`config.mk`:
```
export PLATFORM = asap7
export DESIGN_NAME = ba_req_buf_flat
export DESIGN_NICKNAME = d
export VERILOG_FILES = /design/src/rtl/ba_pkg.sv /design/src/rtl/ba_req_buf_if.sv /design/src/rtl/ba_sync_fifo.sv /design/src/rtl/ba_req_buf.sv /design/src/flat_wrapper.sv
export SDC_FILE = /design/constraint.sdc
export NUM_CORES = 1
export LEC_CHECK = 0
export BUFFER_PORTS_ARGS = -buffer_cell BUFx2_ASAP7_75t_R
export CAP_MARGIN = 40
export CELL_PAD_IN_SITES_DETAIL_PLACEMENT = 0
export CELL_PAD_IN_SITES_GLOBAL_PLACEMENT = 1
export CORE_UTILIZATION = 52
export CORNER = WC
export DETAILED_ROUTE_END_ITERATION = 6
export GPL_TIMING_DRIVEN = 1
export PLACE_DENSITY_LB_ADDON = 0.1
export SLEW_MARGIN = 20
export SYNTH_ARGS = -nofsm -noshare
export SYNTH_HDL_FRONTEND = slang
export SYNTH_SLANG_ARGS = --single-unit
```
`constraint.sdc`:
```
# times in ps, capacitances in fF
create_clock -name clk -period 750 [get_ports clk]
set_input_delay 0 -clock clk [delete_from_list [all_inputs] [get_ports clk]]
set_output_delay 0 -clock clk [all_outputs]
set_load 1 [all_outputs]
```
`src/rtl/ba_pkg.sv`:
```
// Shared definitions for the two-requester arbiter companion buffer.
package ba_pkg;

    localparam int N_REQ = 2;

    typedef logic src_idx_t;

    function automatic src_idx_t onehot_to_idx(input logic [N_REQ-1:0] oh);
        src_idx_t idx;
        idx = '0;
        for (int unsigned i = 0; i < N_REQ; i++) begin
            if (oh[i]) idx = src_idx_t'(i);
        end
        return idx;
    endfunction

endpackage

```
`src/rtl/ba_req_buf_if.sv`:
```
// Source-side, arbiter-side and output-side signals of ba_req_buf.
interface ba_req_buf_if
    import ba_pkg::*;
#(
    parameter int DW = 8
);
    logic [N_REQ-1:0]    in_valid;
    logic [N_REQ*DW-1:0] in_data;
    logic [N_REQ-1:0]    in_ready;
    logic [N_REQ-1:0]    req;
    logic [N_REQ-1:0]    grant;
    logic                ack;
    logic                out_valid;
    logic                out_ready;
    logic [DW-1:0]       out_data;
    src_idx_t            out_src;
    logic                grant_err;

    modport master (
        output in_valid, in_data, grant, out_ready,
        input  in_ready, req, ack, out_valid, out_data, out_src, grant_err
    );

    modport slave (
        input  in_valid, in_data, grant, out_ready,
        output in_ready, req, ack, out_valid, out_data, out_src, grant_err
    );
endinterface

```
`src/rtl/ba_sync_fifo.sv`:
```
// Small synchronous FIFO with combinational head read and registered count.
module ba_sync_fifo #(
    parameter int DW    = 8,
    parameter int DEPTH = 4
) (
    input  logic                     clk,
    input  logic                     rst,
    input  logic                     push,
    input  logic                     pop,
    input  logic [DW-1:0]            wdata,
    output logic [DW-1:0]            rdata,
    output logic                     full,
    output logic                     empty,
    output logic [$clog2(DEPTH):0]   count
);
    localparam int AW = $clog2(DEPTH);

    logic [AW-1:0] wr_ptr;
    logic [AW-1:0] rd_ptr;
    logic [AW:0]   cnt;
    logic [DW-1:0] mem [DEPTH];

    always_ff @(posedge clk or posedge rst) begin
        if (rst) begin
            wr_ptr <= '0;
            rd_ptr <= '0;
            cnt    <= '0;
        end else begin
            if (push) wr_ptr <= wr_ptr + 1'b1;
            if (pop)  rd_ptr <= rd_ptr + 1'b1;
            case ({push, pop})
                2'b10:   cnt <= cnt + 1'b1;
                2'b01:   cnt <= cnt - 1'b1;
                default: cnt <= cnt;
            endcase
        end
    end

    // Storage is not reset; only entries below the count are ever visible.
    always_ff @(posedge clk) begin
        if (push) mem[wr_ptr] <= wdata;
    end

    assign rdata = mem[rd_ptr];
    assign full  = (cnt == (AW+1)'(DEPTH));
    assign empty = (cnt == '0);
    assign count = cnt;

endmodule

```
`src/rtl/ba_req_buf.sv`:
```
// Per-source request FIFOs feeding a round-robin arbiter, with grant decode
// and a single registered output stage.
module ba_req_buf
    import ba_pkg::*;
#(
    parameter int DW    = 8,
    parameter int DEPTH = 4
) (
    input  logic         clk,
    input  logic         rst,
    ba_req_buf_if.slave  bus
);
    localparam int CW = $clog2(DEPTH) + 1;

    logic [DW-1:0]    head0, head1;
    logic             full0, full1;
    logic             empty0, empty1;
    logic [CW-1:0]    count0, count1;
    logic [N_REQ-1:0] push;
    logic             pop0, pop1;
    logic             err_cond;
    logic             grant_ok;
    logic             load;
    src_idx_t         g;

    logic             out_valid_q;
    logic [DW-1:0]    out_data_q;
    src_idx_t         out_src_q;
    logic             grant_err_q;

    assign bus.in_ready = {~full1, ~full0};
    assign push         = bus.in_valid & bus.in_ready;
    assign bus.req      = {count1 != '0, count0 != '0};

    // A grant is usable only if it is one-hot and points at a non-empty FIFO.
    assign err_cond = (bus.grant == 2'b11) || ((bus.grant & ~bus.req) != '0);
    assign grant_ok = (bus.grant != '0) && !err_cond;
    assign g        = onehot_to_idx(bus.grant);
    assign load     = grant_ok && (!out_valid_q || bus.out_ready);
    assign bus.ack  = load;

    assign pop0 = load && (g == 1'b0) && !empty0;
    assign pop1 = load && (g == 1'b1) && !empty1;

    ba_sync_fifo #(.DW(DW), .DEPTH(DEPTH)) u_fifo0 (
        .clk   (clk),
        .rst   (rst),
        .push  (push[0]),
        .pop   (pop0),
        .wdata (bus.in_data[0 +: DW]),
        .rdata (head0),
        .full  (full0),
        .empty (empty0),
        .count (count0)
    );

    ba_sync_fifo #(.DW(DW), .DEPTH(DEPTH)) u_fifo1 (
        .clk   (clk),
        .rst   (rst),
        .push  (push[1]),
        .pop   (pop1),
        .wdata (bus.in_data[DW +: DW]),
        .rdata (head1),
        .full  (full1),
        .empty (empty1),
        .count (count1)
    );

    always_ff @(posedge clk or posedge rst) begin
        if (rst) begin
            out_valid_q <= 1'b0;
            out_data_q  <= '0;
            out_src_q   <= '0;
            grant_err_q <= 1'b0;
        end else begin
            if (load) begin
                out_valid_q <= 1'b1;
                out_data_q  <= (g == 1'b1) ? head1 : head0;
                out_src_q   <= g;
            end else if (out_valid_q && bus.out_ready) begin
                out_valid_q <= 1'b0;
            end
            if (err_cond) grant_err_q <= 1'b1;
        end
    end

    assign bus.out_valid = out_valid_q;
    assign bus.out_data  = out_data_q;
    assign bus.out_src   = out_src_q;
    assign bus.grant_err = grant_err_q;

endmodule

```
`src/flat_wrapper.sv`:
```
// flat-port wrapper written by rule: the top's interface ports become plain ports
module ba_req_buf_flat import ba_pkg::*;
#(
    parameter int DW    = 8,
    parameter int DEPTH = 4
)
  (clk, rst, bus_in_valid, bus_in_data, bus_grant, bus_out_ready, bus_in_ready, bus_req, bus_ack, bus_out_valid, bus_out_data, bus_out_src, bus_grant_err);
  ba_req_buf_if #(.DW(DW)) bus_i ();
  input  logic clk;
  input  logic rst;
  input wire logic [$bits(bus_i.in_valid)-1:0] bus_in_valid;
  input wire logic [$bits(bus_i.in_data)-1:0] bus_in_data;
  input wire logic [$bits(bus_i.grant)-1:0] bus_grant;
  input wire logic [$bits(bus_i.out_ready)-1:0] bus_out_ready;
  output wire logic [$bits(bus_i.in_ready)-1:0] bus_in_ready;
  output wire logic [$bits(bus_i.req)-1:0] bus_req;
  output wire logic [$bits(bus_i.ack)-1:0] bus_ack;
  output wire logic [$bits(bus_i.out_valid)-1:0] bus_out_valid;
  output wire logic [$bits(bus_i.out_data)-1:0] bus_out_data;
  output wire logic [$bits(bus_i.out_src)-1:0] bus_out_src;
  output wire logic [$bits(bus_i.grant_err)-1:0] bus_grant_err;
  assign bus_i.in_valid = bus_in_valid;
  assign bus_i.in_data = bus_in_data;
  assign bus_i.grant = bus_grant;
  assign bus_i.out_ready = bus_out_ready;
  assign bus_in_ready = bus_i.in_ready;
  assign bus_req = bus_i.req;
  assign bus_ack = bus_i.ack;
  assign bus_out_valid = bus_i.out_valid;
  assign bus_out_data = bus_i.out_data;
  assign bus_out_src = bus_i.out_src;
  assign bus_grant_err = bus_i.grant_err;
  ba_req_buf #(.DW(DW), .DEPTH(DEPTH)) u_core (.clk(clk), .rst(rst), .bus(bus_i));
endmodule
```
# Word level (Yosys, flattened, before mapping)
# Memories as Yosys holds them, arrays and structs flattened.
# Cells that the tools add are included.
# word_totals
memories,2
elab_cells,65
mem_bits_rw,64
inputBits,23
ff_bits,25
out_inout_bits,16
# op_classes
mux,10
n_bitwise,6
n_addsub,8
eq_ne,7
reduce_logical,22
# mem_list
memory,words,width,rd,rd_ports_with_merged_regs,write_ports,line_no,text
u_core.u_fifo0.mem,4,8,1,0,1,ba_sync_fifo.sv:21,logic [DW-1:0] mem [DEPTH];
u_core.u_fifo1.mem,4,8,1,0,1,ba_sync_fifo.sv:21,
# op_table
op,n
$pmux W3 S2,2
$reduce_bool A2 Y1,5
$add A2 B1 Y2 const B,4
$mux W8,1
$logic_and A1 B1 Y1,7
$mux W1,7
$add A3 B1 Y3 const B,2
$eq A2 B2 Y1 const B,3
$eq A3 B3 Y1 const B,2
$logic_not A3 Y1,2
$reduce_bool A3 Y1,2
$sub A3 B1 Y3 const B,2
$and A2 B2 Y2,2
$eq A2 B1 Y1 const B,2
$logic_not A1 Y1,4
$not A1 Y1,3
$logic_or A1 B1 Y1,2
$not A2 Y2,1

# Depth between registers and ports, before layout
# Gate-level depths: netlist of the first run.
# depth
depth_word,12
mapped_depth,8
ltp_nobuf,5

# By module
# From an unflattened synthesis of the first run, not the netlist that was laid out.
# unflattened
cells_unflattened,470
area_unflattened_um2,64.648
# by_module_without_submodules
module,n_inst,area_each_um2,cells_per_inst
ba_sync_fifo (u_core.u_fifo0),1,27.221,198
ba_sync_fifo (u_core.u_fifo1),1,27.163,197
ba_req_buf,1,10.264,75

# Worst setup path before layout of the first run
# Ideal clock, no wire load.
# synth_path
path_type,register to register
startpoint,register u_core.u_fifo1.cnt[0] (netlist: u_core.u_fifo1.count[0])
endpoint,register u_core.out_src_q (netlist: u_core.bus.out_src)
n_path_buf,2
setup_slack_ps,345.3
t_arrival_ps,370.7
setup_ps,34.0
path_stages_with_launch,8
period_less_slack_ps,404.7
t_required_ps,716.0
path_cell_list,DFFASRHQNx1 -> AND3x2 -> OR4x1 -> BUFx6f -> AND2x4 -> INVx5 -> BUFx12f -> OA21x2
# synth_via
elab_chain_len,8
# synth_lines
element,line_no,text
from (decl),ba_sync_fifo.sv:20,logic [AW:0] cnt;
from (signal assigned),ba_sync_fifo.sv:32,2'b10: cnt <= cnt + 1'b1;
from (signal assigned),ba_sync_fifo.sv:33,2'b01: cnt <= cnt - 1'b1;
from (signal assigned),ba_sync_fifo.sv:34,default: cnt <= cnt;
$reduce_bool A3 Y1,ba_req_buf.sv:33,"assign bus.req = {count1 != '0, count0 != '0};"
$not A2 Y2,ba_req_buf.sv:36,assign err_cond = (bus.grant == 2'b11) || ((bus.grant & ~bus.req) != '0);
$and A2 B2 Y2,ba_req_buf.sv:36,
$reduce_bool A2 Y1,ba_req_buf.sv:36,
$logic_or A1 B1 Y1,ba_req_buf.sv:36,
$logic_not A1 Y1,ba_req_buf.sv:37,assign grant_ok = (bus.grant != '0) && !err_cond;
$logic_and A1 B1 Y1,ba_req_buf.sv:37,
$logic_and A1 B1 Y1,ba_req_buf.sv:39,assign load = grant_ok && (!out_valid_q || bus.out_ready);
via bus_ack,flat_wrapper.sv:17,output wire logic [$bits(bus_i.ack)-1:0] bus_ack;
to (signal assigned),ba_req_buf.sv:79,out_src_q <= g;
to (decl),ba_req_buf.sv:28,src_idx_t out_src_q;
# The timed path passes the listed nets, and every way through them passes these cells.
# A chain may end at the register's enable or synchronous reset.

# Worst setup path in the final report of the first run
# layout_path
startpoint,register u_core.u_fifo0.cnt[0] (netlist: u_core.u_fifo0.count[0])
endpoint,output bus_ack
# layout_via
elab_chain_len,8
# layout_lines
element,line_no
from (decl),ba_sync_fifo.sv:20
from (signal assigned),ba_sync_fifo.sv:32
from (signal assigned),ba_sync_fifo.sv:33
from (signal assigned),ba_sync_fifo.sv:34
$reduce_bool A3 Y1,ba_req_buf.sv:33
$not A2 Y2,ba_req_buf.sv:36
$and A2 B2 Y2,ba_req_buf.sv:36
$reduce_bool A2 Y1,ba_req_buf.sv:36
$logic_or A1 B1 Y1,ba_req_buf.sv:36
$logic_not A1 Y1,ba_req_buf.sv:37
$logic_and A1 B1 Y1,ba_req_buf.sv:37
$logic_and A1 B1 Y1,ba_req_buf.sv:39
to (decl),flat_wrapper.sv:17
# No other way between the ends.

==> flow_summary.yaml, run 1 <==
placed_design:
  hpwl_microns: 685
  port_buffers: 38
  place_congestion: 0.517
  dpl_worst_slack_ps: 248
clocking:
  root_buffer: "BUFx4"
  htreeDepth: 3
  cts_tree: "built"
  clock_sinks: 89
  post_cts_resized: 0
  clk_latency_ps: 93
  cts_buffer_depth: 2
  numCtsBuffers: 9
  clk_transition_reported_paths_ps: 39
sta:
  finClkSkew_ps: 7.52
  fin_ws_ps: 234
  fin_setup_tns_ps: 0
  rsz0062_at_grt: "false"
  fmax_ghz: 1.94
  fin_crit_ps: 516
  setup_viol_count_final: 0
  slew_viol_final: 0
  tightest_slew_ps: 232
  slew-limit-headroom: 0.276
  finalCritPeriodShare: 0.688
  hold_violations: 0
pwr:
  pwr-share-comb: 0.457
  p_seq_frac: 0.436
  pwr-share-clk: 0.107
  switching_share: 0.321
  p_int_uw: 395
  p_switching_uw: 187
  powerDensity_mw_per_mm2: 8170
  leakagePower_nw: 718
  peakVddDrop_mv: 3.66
final_layout:
  layout_commonest_cell: "BUFx2"
  drive_gt1_frac: 0.397
  antennaDiodeCount: 0
  layout_common_cells: "BUFx2 (116), AO21x1 (76), DFFHQNx1 (64)"
  num-nets-final: 582
  n_fill_cell: 636
  syn_to_final_growth_pct: 15.2
routing:
  drc_errors: 0
  wl_per_cell_microns: 1.61
  drtIter0Drc: 85
  first_pass_iters: 2
  via_per_inst: 6.20
  ant_nets: 0
  dr_wl_m4_microns: 62
  route.m3.wl_microns: 502
  totalWireLength_microns: 1040
  route.layer.m2.wl_microns: 446
  vias: 3995
grt:
  grt_use_m3: 0.162
  busiest_layer: "M2"
  track_usage: 0.0805
  m4_usage: 0.0190
  m2_usage: 0.187
  grt_pass1_wl_microns: 1730
  grt_pass1_vias: 3865
  overflow: 0
  grt_start_max_net_pins: 26
critical_path:
  start_kind: "register"
  critPathMaxFanout: 11
  slowest_stage: "DFFASRHQNx1"
  rr_worst_depth: 6
  timing.rr.start: "u_core.u_fifo0.count[0]"
  worstPathRequired_ps: 750
  crit_arrival_ps: 516
  end_kind: "primary output"
  slowest_delay_ps: 132
  r2r_end: "u_core.u_fifo0.mem[1][6]"
  ff2ff_setup_slack_ps: 246
  crit_path_cell_trace: "AND3x2 > OR4x1 > AND2x4 > INVx5 > BUFx2"
  critPathKind: "register to primary output"
floorplan:
  fp-row-count: 40
  coreArea_sq_um: 117
  die_area_sq_um: 167
  fp.dieH_microns: 12.9
  pin_count: 39
  die_w_microns: 12.9
  start_util: 0.528
flow_run:
  max_cap_viol_count: 0
min_path:
  hold_depth: 5
  hold_class: "primary input to register"
  min_to: "u_core.u_fifo1.count[2]"
  hp-start: "bus_in_valid[1]"
yosys:
  ys_ff_latch: 89
  synth_cell_type_count: 31
  synthCells: 434
  syn-cell-area_sq_um: 62.0
  synth_seq_area_share: 0.454
  synth_warnings: 1
  synth.avg_cell_area_sq_um: 0.143
outcome:
  outcome: "finished, final reports clean"
## state kept, by name, indices dropped and copies added (netlist names)
name,flops
u_core.u_fifo0.rd_ptr,2
u_core.u_fifo1.rd_ptr,2
u_core.u_fifo1.count,3
u_core.u_fifo0.wr_ptr,2
u_core.bus.out_src,1
u_core.u_fifo1.wr_ptr,2
u_core.bus.out_valid,1
u_core.u_fifo0.mem,32
u_core.bus.out_data,8
u_core.bus.grant_err,1
u_core.u_fifo0.count,3
u_core.u_fifo1.mem,32
## power groups by stage
stage | sequential [mW] | combinational, mW | clock (mW)
after CTS | 0.254 | 0.267 | 0.0635
after detailed placement | 0.258 | 0.250 | 0
after global placement | 0.259 | 0.247 | 0
after global routing | 0.258 | 0.282 | 0.0669
final | 0.254 | 0.266 | 0.0624
after floorplan | 0.250 | 0.244 | 0
## Yosys cell counts
cell type    number  area, sq um
AO21x1           76         6.65
DFFHQNx1         64         18.7
NOR2x1           54         4.72
AND2x2           38         3.32
INVx1            29         1.27
DFFASRHQNx1      25         9.48
NAND2x1          19         1.66
OA21x2           19         1.94
AO22x1           16         2.10
AO21x2           12         1.22
XNOR2x2          11         1.76
BUFx6f           10         1.46
AND3x1            9        0.787
OAI21x1           9         1.05
OR3x1             9        0.787
BUFx12f           7         1.84
BUFx3             6        0.525
AND3x2            2        0.204
BUFx2             2        0.146
NAND2x2           2        0.292
NAND3x2           2        0.583
OR2x2             2        0.175
OR2x4             2        0.233
OR4x1             2        0.204
AND2x4            1        0.146
AND4x2            1        0.117
AOI211x1          1        0.175
INVx5             1        0.102
OA211x2           1        0.117
TIEHIx1           1       0.0437
XNOR2x1           1        0.175
## stage by stage
stage | total power [mW] | util | instances | area, sq um | hold WS [ps]
3_5_place_dp | 0.508 | 0.548 | 553 | 64.3 | 40.8
4_1_cts | 0.585 | 0.609 | 644 | 71.4 | 1.13
6_report | 0.583 | 0.609 | 644 | 71.4 | 2.86
3_3_place_gp | 0.506 | 0.548 | 553 | 64.3 | 41.1
2_1_floorplan | 0.495 | - | 458 | 63.0 | 5.43
5_1_grt | 0.607 | 0.609 | 644 | 71.4 | 0.0605
## critical path: cells and delay by family (launching register included)
kind	cells	cell delay (ps)
buf+inv	2	64
simple gates	3	223
flops	1	132
## timing repair
| action | CTS | global route |
|---|---|---|
| hold buffers | 75 | 0 |
| hold endpoints to repair | 97 | 0 |
| setup buffers | 0 | 0 |
## per-layer routing
layer  share of wire  vias up
M1                 -     1650
M2              0.43     2177
M3              0.48      139
M4             0.060       29
M5             0.026        0
M6                 0        0
M7                 0        -
## worst max path at each step
stage                                   startpoint                     end  slack, ps  cells after the start
final                      u_core.u_fifo0.count[0]                 bus_ack        234                      5
after global routing       u_core.u_fifo0.count[0]                 bus_ack        214                      5
after CTS                  u_core.u_fifo0.count[0]                 bus_ack        233                      5
after detailed placement  u_core.u_fifo0.rd_ptr[0]  u_core.bus.out_data[3]        248                      5
after global placement    u_core.u_fifo0.rd_ptr[0]  u_core.bus.out_data[3]        251                      5
after floorplan            u_core.u_fifo1.count[0]      u_core.bus.out_src        345                      7
## kinds of logic after synthesis
| group | share of synthesized area |
|---|---|
| xor+xnor | 0.0313 |
| buf+inv | 0.0861 |
| compound gates | 0.214 |
| flops | 0.454 |
| simple gates | 0.214 |
| other cells | 0.000706 |
## layout make-up
cell class	count	area, sq um	area share
timing repair buffer	115	8.38	0.117
sequential	89	28.1	0.394
inverter	30	1.37	0.0192
clock buffer	13	1.43	0.0200
multi-input combinational	289	28.4	0.398
clock inverter	3	0.190	0.00266
tie	25	1.09	0.0153
tap	80	2.33	0.0327
Note: power is estimated with default switching activity, not from simulation.
==> run 2, diff against run 1 <==
--- a/config.mk
+++ b/config.mk
@@ -9,7 +9,7 @@
 export CAP_MARGIN = 40
 export CELL_PAD_IN_SITES_DETAIL_PLACEMENT = 0
 export CELL_PAD_IN_SITES_GLOBAL_PLACEMENT = 1
-export CORE_UTILIZATION = 52
+export CORE_UTILIZATION = 44
 export CORNER = WC
 export DETAILED_ROUTE_END_ITERATION = 6
 export GPL_TIMING_DRIVEN = 1
==> constraint.sdc (replaced) <==
# times in ps, capacitances in fF
create_clock -name clk -period 420 [get_ports clk]
set_input_delay 0 -clock clk [delete_from_list [all_inputs] [get_ports clk]]
set_output_delay 0 -clock clk [all_outputs]
set_load 1 [all_outputs]
==> flow_summary.yaml, run 2 (synthesized netlist as in run 1, its figures left out) <==
placed_design:
  port_buffers: 38
  hpwl_microns: 735
  dpl_worst_slack_ps: 18.7
  dp.cells: 579
  place_congestion: 0.526
sta:
  rsz0062_at_grt: "true"
  fin_crit_ps: 407
  finClkSkew_ps: 6.31
  hold_violations: 0
  slew-limit-headroom: 0.445
  slew_viol_final: 0
  finalCritPeriodShare: 0.969
  setup_viol_count_final: 0
  fmax_ghz: 2.46
  tightest_slew_ps: 178
  fin_ws_ps: 13.0
final_layout:
  syn_to_final_growth_pct: 20.5
  num-nets-final: 605
  layout_common_cells: "BUFx2 (127), AO21x1 (76), DFFHQNx1 (64)"
  final_cells: 673
  antennaDiodeCount: 0
  drive_gt1_frac: 0.426
  layout_commonest_cell: "BUFx2"
clocking:
  root_buffer: "BUFx4"
  numCtsBuffers: 9
  htreeDepth: 3
  clk_latency_ps: 95
  cts_buffer_depth: 2
  cts_tree: "built"
  clk_transition_reported_paths_ps: 39
  clock_sinks: 89
critical_path:
  ff2ff_setup_slack_ps: 13
  worstPathRequired_ps: 514
  end_kind: "register"
  crit_path_cell_trace: "BUFx2 > NAND2x2 > OA21x2 > AND3x1 > BUFx4f > NOR2x1 > AO21x2"
  slowest_delay_ps: 100
  start_kind: "register"
  timing.rr.start: "u_core.u_fifo1.count[0]"
  rr_worst_depth: 7
  critPathKind: "register to register"
  r2r_end: "u_core.u_fifo1.mem[1][7]"
  crit_arrival_ps: 501
  slowest_stage: "DFFASRHQNx1"
  critPathMaxFanout: 16
grt:
  grt_pass1_wl_microns: 1780
  grt_start_max_net_pins: 26
  overflow: 0
  track_usage: 0.0720
  grt_pass1_vias: 3878
routing:
  wl_per_cell_microns: 1.62
  via_per_inst: 6.11
  drc_errors: 0
  totalWireLength_microns: 1090
  vias: 4113
  first_pass_iters: 2
  drtIter0Drc: 49
  ant_nets: 0
floorplan:
  pin_count: 39
  fp-row-count: 43
  coreArea_sq_um: 137
  die_area_sq_um: 192
  fp.dieH_microns: 13.9
  start_util: 0.451
  die_w_microns: 13.9
pwr:
  peakVddDrop_mv: 4.82
  powerDensity_mw_per_mm2: 14800
  leakagePower_nw: 789
min_path:
  min_to: "u_core.bus.out_valid"
  hold_class: "primary input to register"
  hold_depth: 5
  hp-start: "bus_out_ready"
outcome:
  outcome: "finished, final reports clean"
flow_run:
  max_cap_viol_count: 0
[run 2: worst max-delay path by stage]
stage,to,startpoint,slack [ps]
2_1_floorplan,u_core.bus.out_src,u_core.u_fifo1.count[0],15
3_3_place_gp,u_core.bus.out_data[6],u_core.u_fifo1.rd_ptr[0],22
3_5_place_dp,u_core.u_fifo1.mem[1][6],u_core.u_fifo1.count[0],19
4_1_cts,bus_ack,u_core.u_fifo0.count[2],9
5_1_grt,u_core.u_fifo0.mem[3][6],u_core.u_fifo0.count[1],-3
6_report,u_core.u_fifo1.mem[1][7],u_core.u_fifo1.count[0],13
[run 2: layout make-up]
| class | count | area [sq um] |
|---|---|---|
| multi-input cells | 289 | 28.5 |
| clock buffers | 15 | 2.45 |
| well taps | 86 | 2.51 |
| tie cells | 25 | 1.09 |
| fillers | 749 | 62.6 |
| flip-flops and latches | 89 | 28.1 |
| inverters | 30 | 1.39 |
| repair buffers | 138 | 10.6 |
| clock inverters | 1 | 0.0729 |
[run 2: power by group]
part	switching (mW)	internal [mW]
clock	0.0663	0.0919
combinational	0.206	0.295
sequential	0.0671	0.374
total	0.340	0.761
[run 2: routing by layer]
metal | vias up | global-route usage | routed length, microns
M1 | 1697 | - | -
M2 | 2238 | 0.175 | 511
M3 | 153 | 0.133 | 478
M4 | 25 | 0.0191 | 68
M5 | 0 | 0.0280 | 32
M6 | 0 | 0 | 0
M7 | - | 0 | 0
[run 2: worst max-delay path: cells and delay by family, from the launching register on]
kind | cells | cell delay, ps
buffers and inverters | 2 | 100
AO/OA/AOI/OAI | 2 | 100
flip-flops | 1 | 100
AND/OR/NAND/NOR | 3 | 101
[run 2: timing repair]
item,CTS,global route
pin swaps,3,2
endpoints found under the hold margin,97,1
gates resized for setup,2,7
hold buffers,63,1
setup buffers,3,11
setup endpoints to repair,1,15
[run 2: through the flow]
stage / setup TNS (ps) / hold slack [ps] / utilization / instance area [sq um] / total power, mW
floorplan: 0 / 5.43 / - / 63.0 / 0.883
detailed placement: 0 / 42.0 / 0.482 / 66.1 / 0.929
CTS: 0 / 2.23 / 0.536 / 73.5 / 1.10
global route: -3.17 / 7.83 / 0.544 / 74.7 / 1.14
global placement: 0 / 40.6 / 0.482 / 66.1 / 0.926
finish: 0 / 11.6 / 0.544 / 74.7 / 1.10
